### src/rtl/pipe_ctrl_pkg.sv
// Shared types for the hazard / pipeline-control block: the destination-metadata
// bundle carried through the pipeline registers, its bubble value and the FSM states.
package pipe_ctrl_pkg;

    // Register index width carried in the bundle; the top-level REG_ADDR_W must match.
    localparam int unsigned REG_W = 5;

    typedef struct packed {
        logic [REG_W-1:0] rd;
        logic [REG_W-1:0] rs1;
        logic [REG_W-1:0] rs2;
        logic             regwrite;
        logic             memread;
        logic             memwrite;
    } dest_ctrl_t;

    // All-zero bundle: no control bits, no register indices, never matches a forwarding compare.
    localparam dest_ctrl_t BUBBLE = '0;

    typedef enum logic [0:0] {
        RUN      = 1'b0,
        MEM_WAIT = 1'b1
    } state_t;

endpackage

### src/rtl/load_use_detect.sv
// Load-use hazard compare: the instruction in ID reads the destination of a load in ID/EX.
module load_use_detect
    import pipe_ctrl_pkg::*;
#(
    parameter int unsigned REG_ADDR_W = 5
) (
    input  logic                  i_id_valid,
    input  logic [REG_ADDR_W-1:0] i_id_rs1,
    input  logic [REG_ADDR_W-1:0] i_id_rs2,
    input  logic                  i_id_uses_rs1,
    input  logic                  i_id_uses_rs2,
    input  logic [REG_ADDR_W-1:0] i_id_ex_rd,
    input  logic                  i_id_ex_memread,
    output logic                  o_lu_stall
);

    logic w_match;

    // x0 loads are excluded: x0 is never a real dependency.
    always_comb begin
        w_match    = (i_id_uses_rs1 && (i_id_rs1 == i_id_ex_rd)) ||
                     (i_id_uses_rs2 && (i_id_rs2 == i_id_ex_rd));
        o_lu_stall = i_id_valid && i_id_ex_memread && (i_id_ex_rd != '0) && w_match;
    end

endmodule

### src/rtl/hazard_pipe_ctrl.sv
// Pipeline destination-metadata tracking plus stall / flush / freeze control for
// load-use, taken-branch and data-memory-wait hazards.
module hazard_pipe_ctrl
    import pipe_ctrl_pkg::*;
#(
    parameter int unsigned REG_ADDR_W = 5,
    parameter int unsigned CNT_W      = 16
) (
    input  logic                  clk,
    input  logic                  rst_n,
    input  logic                  id_valid,
    input  logic [REG_ADDR_W-1:0] id_rs1,
    input  logic [REG_ADDR_W-1:0] id_rs2,
    input  logic                  id_uses_rs1,
    input  logic                  id_uses_rs2,
    input  logic [REG_ADDR_W-1:0] id_rd,
    input  logic                  id_regwrite,
    input  logic                  id_memread,
    input  logic                  id_memwrite,
    input  logic                  ex_branch_taken,
    input  logic                  mem_ready,
    output logic [REG_ADDR_W-1:0] id_ex_rs1,
    output logic [REG_ADDR_W-1:0] id_ex_rs2,
    output logic [REG_ADDR_W-1:0] ex_mem_rd,
    output logic                  ex_mem_regwrite,
    output logic [REG_ADDR_W-1:0] mem_wb_rd,
    output logic                  mem_wb_regwrite,
    output logic                  pc_write,
    output logic                  if_id_write,
    output logic                  if_id_flush,
    output logic [CNT_W-1:0]      stall_cycles
);

    dest_ctrl_t            r_id_ex;
    logic [REG_ADDR_W-1:0] r_ex_mem_rd;
    logic                  r_ex_mem_regwrite;
    logic                  r_ex_mem_memread;
    logic                  r_ex_mem_memwrite;
    logic [REG_ADDR_W-1:0] r_mem_wb_rd;
    logic                  r_mem_wb_regwrite;
    logic [CNT_W-1:0]      r_stall_cycles;
    state_t                r_state;

    state_t                w_state_next;
    dest_ctrl_t            w_id_fields;
    logic                  w_lu_stall;
    logic                  w_freeze;
    logic                  w_flush;
    logic                  w_stall;
    logic                  w_id_ex_bubble;

    load_use_detect #(
        .REG_ADDR_W (REG_ADDR_W)
    ) u_load_use_detect (
        .i_id_valid      (id_valid),
        .i_id_rs1        (id_rs1),
        .i_id_rs2        (id_rs2),
        .i_id_uses_rs1   (id_uses_rs1),
        .i_id_uses_rs2   (id_uses_rs2),
        .i_id_ex_rd      (r_id_ex.rd),
        .i_id_ex_memread (r_id_ex.memread),
        .o_lu_stall      (w_lu_stall)
    );

    // Hazard priority (freeze > flush > load-use) and the zero-latency hold/flush enables.
    always_comb begin
        w_freeze         = (r_ex_mem_memread || r_ex_mem_memwrite) && !mem_ready;
        w_flush          = ex_branch_taken && !w_freeze;
        w_stall          = w_lu_stall && !w_freeze && !w_flush;
        w_id_ex_bubble   = w_flush || w_stall || !id_valid;
        pc_write         = !(w_freeze || w_stall);
        if_id_write      = !(w_freeze || w_stall);
        if_id_flush      = w_flush;
        w_id_fields      = BUBBLE;
        w_id_fields.rd   = id_rd;
        w_id_fields.rs1  = id_rs1;
        w_id_fields.rs2  = id_rs2;
        w_id_fields.regwrite = id_regwrite;
        w_id_fields.memread  = id_memread;
        w_id_fields.memwrite = id_memwrite;
    end

    // Memory-wait FSM next state; the freeze itself is decoded above in both states.
    always_comb begin
        w_state_next = r_state;
        unique case (r_state)
            RUN:      if (w_freeze)  w_state_next = MEM_WAIT;
            MEM_WAIT: if (mem_ready) w_state_next = RUN;
            default:  w_state_next = RUN;
        endcase
    end

    // State register.
    always_ff @(posedge clk or negedge rst_n) begin
        if (!rst_n) begin
            r_state <= RUN;
        end else begin
            r_state <= w_state_next;
        end
    end

    // Pipeline registers: freeze holds ID/EX and EX/MEM and drains a bubble into MEM/WB.
    always_ff @(posedge clk or negedge rst_n) begin
        if (!rst_n) begin
            r_id_ex           <= BUBBLE;
            r_ex_mem_rd       <= '0;
            r_ex_mem_regwrite <= 1'b0;
            r_ex_mem_memread  <= 1'b0;
            r_ex_mem_memwrite <= 1'b0;
            r_mem_wb_rd       <= '0;
            r_mem_wb_regwrite <= 1'b0;
        end else if (w_freeze) begin
            r_mem_wb_rd       <= '0;
            r_mem_wb_regwrite <= 1'b0;
        end else begin
            r_id_ex           <= w_id_ex_bubble ? BUBBLE : w_id_fields;
            r_ex_mem_rd       <= r_id_ex.rd;
            r_ex_mem_regwrite <= r_id_ex.regwrite;
            r_ex_mem_memread  <= r_id_ex.memread;
            r_ex_mem_memwrite <= r_id_ex.memwrite;
            r_mem_wb_rd       <= r_ex_mem_rd;
            r_mem_wb_regwrite <= r_ex_mem_regwrite;
        end
    end

    // Saturating count of cycles in which the PC was held.
    always_ff @(posedge clk or negedge rst_n) begin
        if (!rst_n) begin
            r_stall_cycles <= '0;
        end else if (!pc_write && (r_stall_cycles != '1)) begin
            r_stall_cycles <= r_stall_cycles + 1'b1;
        end
    end

    assign id_ex_rs1       = r_id_ex.rs1;
    assign id_ex_rs2       = r_id_ex.rs2;
    assign ex_mem_rd       = r_ex_mem_rd;
    assign ex_mem_regwrite = r_ex_mem_regwrite;
    assign mem_wb_rd       = r_mem_wb_rd;
    assign mem_wb_regwrite = r_mem_wb_regwrite;
    assign stall_cycles    = r_stall_cycles;

endmodule
### config.mk
export PLATFORM = asap7
export DESIGN_NAME = hazard_pipe_ctrl
export DESIGN_NICKNAME = d
export VERILOG_FILES = /design/src/rtl/pipe_ctrl_pkg.sv /design/src/rtl/load_use_detect.sv /design/src/rtl/hazard_pipe_ctrl.sv
export SDC_FILE = /design/constraint.sdc
export NUM_CORES = 1
export LEC_CHECK = 0
export BUFFER_PORTS_ARGS = -buffer_cell BUFx2_ASAP7_75t_R
export CAP_MARGIN = 20
export CORE_MARGIN = 2.5
export CORE_UTILIZATION = 54
export CORNER = TC
export DETAILED_ROUTE_END_ITERATION = 7
export GPL_TIMING_DRIVEN = 0
export HOLD_SLACK_MARGIN = 10.0
export PLACE_DENSITY = 0.79
export SLEW_MARGIN = 40
export SYNTH_ARGS = -nofsm -noshare
export SYNTH_HDL_FRONTEND = slang
export SYNTH_SLANG_ARGS = --single-unit
### constraint.sdc
# times in ps, capacitances in fF
create_clock -name clk -period 355 [get_ports clk]
set_input_delay 17.75 -clock clk [delete_from_list [all_inputs] [get_ports clk]]
set_output_delay 17.75 -clock clk [all_outputs]
set_load 1 [all_outputs]
==> key figures, run 1 <==
Finish
  – Diodes inserted: 0
  – Area grow syn2layout: 39.1%
  – Final #Nets: between 400 and 500
  – Layout cell share with drive strength beyond 1: 0.478
  – Final Core Density: 0.800

STA
  – RSZ-0062 raised after global routing: no
  – Rel. slew slack: 0.796
  – Setup Viol. Count Final: 0
  – Max Clock Skew: 5.85 ps
  – Final Max Slew Viols: 0
  – Fin crit period: 347 ps
  – Period utilisation layout: 0.977
  – Slew @ Worst Pin: 65.1 ps
  – Final hold vios: 0
  – Post-route setup TNS: 0 ps
  – F_max: between 2 and 3 GHz

Detailed routing
  – Total iterations of the first detailed-routing run: 4
  – DRT iter0 DRCs: 32
  – Via/cell ratio: 5.58
  – DRC Markers: 0
  – Avg WL per Cell: 1.70 microns
  – DRT Wirelength: around 770 microns
  – DR vias: 2518
  – Post-route ant nets: 0

Logic synthesis
  – Post-synth top area share: 0.531
  – Cell count after synthesis: 222
  – Synth area leaders: DFFASRHQNx1 53%, AO22x1 7.3%, INVx1 6.0%
  – Sequential element share of the synthesized area: 0.531
  – Yosys top cell by area: DFFASRHQNx1
  – Synth cell types: 29
  – #FFs+latches synth: 48
  – Top_reg_cell synth: DFFASRHQNx1
  – Synth cell count leaders: 48 x DFFASRHQNx1, 47 x INVx1, 19 x AO22x1
  – Ys Warns: 1
  – Post-synth ARST share: 1.00
  – Top-count cell post-synth: DFFASRHQNx1
  – Synth Area per Inst: 0.154 sq um
  – Post-synthesis cell area: around 34 sq um

GRT
  – Total gr overflow: 0
  – GRT Total Usage: 0.0561
  – Largest net degree at the start of global routing: 20
  – Busiest grt layer: M2
  – First-pass GRT wire length: around 1200 microns
  – GR M3 Demand/Resource: 0.107
  – M4 Usage GRT: 0.0336
  – M2 Usage GRT: 0.113
  – Vias in the first global route: about 2400

Critical path
  – Startpoint types: register
  – CP max-delay cell: DFFASRHQNx1
  – Register-to-register setup slack: roughly 8.0 ps
  – Worst r2r path cells: 7
  – R2r endpoint: stall_cycles[6]$_DFFE_PN0P_
  – Crit-path max cell delay: about 78 ps
  – Top delay family on crit path: simple AND/OR/NAND/NOR gates
  – Critical path fanouts, max: 10
  – Crit path buf inv count: 1
  – Worst EP required: slightly below 400 ps
  – Crit path arrival time: about 380 ps
  – Worst-path cell chain: OR5x1, OR4x1, OA211x2, AO21x2, BUFx6f, AND3x2, XNOR2x1
  – Worst r2r src: stall_cycles[2]$_DFFE_PN0P_
  – Crit. End Element: register
  – Kind of critical path: reg -> reg

Clocking
  – CTS resizes: 0
  – Worst skew pair latency: 55 ps
  – CTS H-tree depth: 2
  – CTS tree: built
  – CTS Sinks: between 40 and 50
  – CTS Buffer Depth: 2
  – Worst-path clk slew: about 40 ps
  – Root buffer cell: BUFx2
  – Cts bufs inserted: 5

Power
  – PD cells: 10300 nW/um^2
  – Lkg Pwr: between 30 and 40 nW
  – VDD IR max: 0.00271 V

Die
  – Die W: 13.0 microns
  – Die area: 168 sq um
  – Row count: 28
  – Starting Density: 0.575
  – Core area: around 60 sq um
  – Top Ports: 66
  – Die Height: 13.0 microns

Place
  – GPL Wtd Cong: 0.547
  – Dpl hpwl: between 500 and 600 microns
  – Buffers on Ports: 65

Outcome
  – Status: complete, no violations

Min path
  – HP Start: id_rs2[0]
  – Hold path cells: 4
  – Hold EP: id_ex_rs2[0]$_DFFE_PN0N_
  – Worst Hold Class: in -> reg

Run
  – Max Cap Viol: 0
==> layout by cell type, fill, tap and decap left out, drive strengths merged <==
cell type | Yosys | routed
AND3 | 6 | 6
OR5 | 2 | 2
INV | 49 | 49
XNOR2 | 11 | 11
OAI21 | 2 | 2
AND4 | 5 | 5
NOR2 | 8 | 8
TIEHI | 1 | 48
OR4 | 2 | 2
XOR2 | 9 | 9
OR3 | 2 | 2
NAND2 | 9 | 9
OA21 | 10 | 10
OR2 | 2 | 2
AND5 | 2 | 2
AO21 | 3 | 3
AOI21 | 5 | 5
AO22 | 19 | 19
AND2 | 10 | 10
BUF | 16 | 142
DFFASRHQN | 48 | 48
OA211 | 1 | 1
==> stage by stage <==
step / instance area, sq um / cells / power, mW / hold WS (ps) / setup slack, ps
final: 47.7 / 451 / 0.493 / 12.7 / 8.04
after global routing: 47.7 / 451 / 0.513 / 10.1 / 0.149
after CTS: 47.5 / 449 / 0.493 / 10.8 / 9.37
after detailed placement: 43.2 / 392 / 0.406 / 26.5 / 13.8
after global placement: 42.7 / 390 / 0.401 / 41.2 / 16.1
after floorplan: 36.3 / 269 / 0.340 / -3.41 / 32.3
==> where the power goes <==
| group | switching (mW) | internal [mW] | total, mW |
|---|---|---|---|
| registers | 0.0317 | 0.181 | 0.213 |
| logic | 0.0929 | 0.107 | 0.200 |
| clock network | 0.0465 | 0.0333 | 0.0798 |
==> worst max path at each step <==
stage	from	end	slack (ps)	depth (start not counted)
after floorplan	stall_cycles[3]$_DFFE_PN0P_	stall_cycles[6]$_DFFE_PN0P_	32	7
after global placement	stall_cycles[3]$_DFFE_PN0P_	stall_cycles[6]$_DFFE_PN0P_	16	7
after detailed placement	stall_cycles[3]$_DFFE_PN0P_	stall_cycles[6]$_DFFE_PN0P_	14	7
after CTS	stall_cycles[3]$_DFFE_PN0P_	stall_cycles[6]$_DFFE_PN0P_	9	7
after global routing	stall_cycles[2]$_DFFE_PN0P_	stall_cycles[6]$_DFFE_PN0P_	0.1	7
final	stall_cycles[2]$_DFFE_PN0P_	stall_cycles[6]$_DFFE_PN0P_	8	7
==> repair_timing <==
| item | CTS | global route |
|---|---|---|
| hold endpoints to repair | 51 | 1 |
| endpoints found under the setup margin | 0 | 1 |
| setup buffers | 0 | 1 |
| hold buffers | 50 | 1 |
==> layer usage <==
metal,routed length (microns),part of all wire
M7,0,0
M6,0,0
M5,50,0.065
M4,114,0.15
M3,340,0.44
M2,260,0.34
==> logic make-up after synthesis <==
kind of cell | synth area share
buffers and inverters | 0.0995
flip-flops | 0.531
AND/OR/NAND/NOR | 0.134
AO/OA/AOI/OAI | 0.138
XOR/XNOR | 0.0961
other | 0.00128
==> final cells by class <==
class                   count  area, sq um
repair buffers            119         9.01
inverters                  49         2.17
well taps                  56         1.63
clock buffers               7        0.714
fillers                   277         11.9
flip-flops and latches     48         18.2
tie cells                  48         2.10
multi-input cells         108         12.6
plain buffers              16         1.24
==> tightest hold or removal path: stages <==
cell and delay [ps]:
BUFx2 15, BUFx2 19, BUFx2 18, AO22x1 18
==> registers in the layout (all words and copies together), names as in the netlist <==
name and flops:
stall_cycles 16, id_ex_rs2 5, mem_wb_regwrite 1, id_ex_rs1 5
r_id_ex 8, r_ex_mem_memwrite 1, ex_mem_regwrite 1, r_ex_mem_memread 1
mem_wb_rd 5, ex_mem_rd 5
(Power assumes the default switching activity.)
==> run 2, diff against run 1 <==
RECOVER_POWER = 25   (was not set)
==> key figures, run 2 (synthesis results as in run 1) <==
Place
  – Dpl hpwl: 597 microns
  – GPL Wtd Cong: 0.547
  – Area after DPL: 43.2 sq um
  – Buffers on Ports: 65

GRT
  – GRT Total Usage: 0.0561
  – First-pass GRT wire length: 1200 microns
  – Total gr overflow: 0
  – Vias in the first global route: 2387
  – Largest net degree at the start of global routing: 20

Die
  – Die area: 168 sq um
  – Core area: slightly below 60 sq um
  – Starting Density: 0.575
  – Top Ports: between 60 and 70
  – Row count: 28
  – Die Height: about 13 microns
  – Die W: 13.0 microns

Finish
  – Post-route cell area: 47.5 sq um
  – Max FFs per register: 16
  – Commonest non-fill, non-tap cells in the layout: 137 x BUFx2, 48 x DFFASRHQNx1, 48 x TIEHIx1
  – Area grow syn2layout: 38.6%
  – Final #Nets: 420
  – Diodes inserted: 0
  – Layout cell share with drive strength beyond 1: 0.478
  – Commonest non-fill, non-tap cell in the layout: BUFx2
  – Final Core Density: 0.797

Detailed routing
  – Total iterations of the first detailed-routing run: 4
  – DRT iter0 DRCs: 34
  – Avg WL per Cell: 1.70 microns
  – DRT Wirelength: 766 microns
  – DRC Markers: 0
  – Post-route ant nets: 0
  – DR vias: 2527
  – Via/cell ratio: about 5.6

Critical path
  – Worst r2r src: stall_cycles[2]$_DFFE_PN0P_
  – Kind of critical path: reg -> reg
  – R2r endpoint: stall_cycles[6]$_DFFE_PN0P_
  – CP max-delay cell: DFFASRHQNx1
  – Critical path fanouts, max: 10
  – Worst-path cell chain: OR5x1, OR4x1, OA211x2, AO21x2, BUFx6f, AND3x2, XNOR2x1
  – Startpoint types: register
  – Crit. End Element: register
  – Register-to-register setup slack: 8 ps
  – Crit path buf inv count: 1
  – Worst r2r path cells: 7
  – Crit-path max cell delay: 78 ps
  – Crit path arrival time: 382 ps
  – Worst EP required: 390 ps
  – Top delay family on crit path: simple AND/OR/NAND/NOR gates

Min path
  – Hold path cells: 4
  – HP Start: id_rs2[0]
  – Hold EP: id_ex_rs2[0]$_DFFE_PN0N_
  – Worst Hold Class: in -> reg

STA
  – Rel. slew slack: 0.723
  – Post-route setup TNS: 0 ps
  – Worst hold margin: 12.7 ps
  – Final Max Slew Viols: 0
  – Period utilisation layout: 0.978
  – F_max: 2.88 GHz
  – Setup Viol. Count Final: 0
  – Final hold vios: 0
  – RSZ-0062 raised after global routing: no
  – Max Clock Skew: approximately 5.8 ps
  – Slew @ Worst Pin: 88.7 ps
  – Fin crit period: roughly 350 ps

Clocking
  – Root buffer cell: BUFx2
  – Cts bufs inserted: 5
  – CTS H-tree depth: 2
  – CTS Buffer Depth: 2
  – Worst skew pair latency: 55 ps
  – CTS tree: built
  – CTS Sinks: 48
  – Worst-path clk slew: slightly below 40 ps

Outcome
  – Status: complete, no violations

Power
  – VDD IR max: between 0.002 and 0.003 V
  – Pwr Total: 0.492 mW
  – Lkg Pwr: approximately 33 nW
  – PD cells: approximately 10000 nW/um^2

Run
  – Max Cap Viol: 0
run 2: changes by cell type in the layout (fill, tap and decap cells not counted):
cell,previous run,this run
BUFx2,136,137
BUFx12f,1,0
run 2: routing by layer:
| layer | vias to the layer above | wire length, microns | track usage |
|---|---|---|---|
| M5 | 0 | 50 | 0.0223 |
| M4 | 38 | 115 | 0.0336 |
| M6 | 0 | 0 | 0 |
| M3 | 182 | 340 | 0.107 |
| M7 | - | 0 | 0 |
| M2 | 1327 | 260 | 0.113 |
| M1 | 980 | - | - |
run 2: layout make-up:
type	count	area, sq um
tie	48	2.10
tap	56	1.63
sequential	48	18.2
timing repair buffer	119	8.82
buffer	16	1.24
multi-input combinational	108	12.6
clock buffer	7	0.714
inverter	49	2.17
fill	280	12.1
run 2: tightest hold or removal path, stage by stage:
cell    delay, ps
BUFx2          15
BUFx2          19
BUFx2          18
AO22x1         18
run 2: how the worst max path moves through the flow:
stage | from | endpoint | slack (ps) | depth (start not counted)
detailed placement | stall_cycles[3]$_DFFE_PN0P_ | stall_cycles[6]$_DFFE_PN0P_ | 14 | 7
global placement | stall_cycles[3]$_DFFE_PN0P_ | stall_cycles[6]$_DFFE_PN0P_ | 16 | 7
finish | stall_cycles[2]$_DFFE_PN0P_ | stall_cycles[6]$_DFFE_PN0P_ | 8 | 7
global route | stall_cycles[2]$_DFFE_PN0P_ | stall_cycles[6]$_DFFE_PN0P_ | 0.1 | 7
CTS | stall_cycles[3]$_DFFE_PN0P_ | stall_cycles[6]$_DFFE_PN0P_ | 9 | 7
floorplan | stall_cycles[3]$_DFFE_PN0P_ | stall_cycles[6]$_DFFE_PN0P_ | 32 | 7
run 2: timing repair:
action	CTS	global route
setup buffers	0	1
hold buffers	50	1
endpoints found under the setup margin	0	1
resized for setup	0	0
endpoints found under the hold margin	51	1
run 2: through the flow:
step / worst slack, ps / cells
floorplan: 32.3 / 269
global placement: 16.1 / 390
detailed placement: 13.8 / 392
CTS: 9.37 / 449
global route: 0.149 / 451
finish: 7.91 / 451
run 2: report_power, final:
group / total [mW] / switching (mW) / internal [mW]
sequential: 0.213 / 0.0317 / 0.181
clock: 0.0798 / 0.0465 / 0.0333
combinational: 0.199 / 0.0928 / 0.106
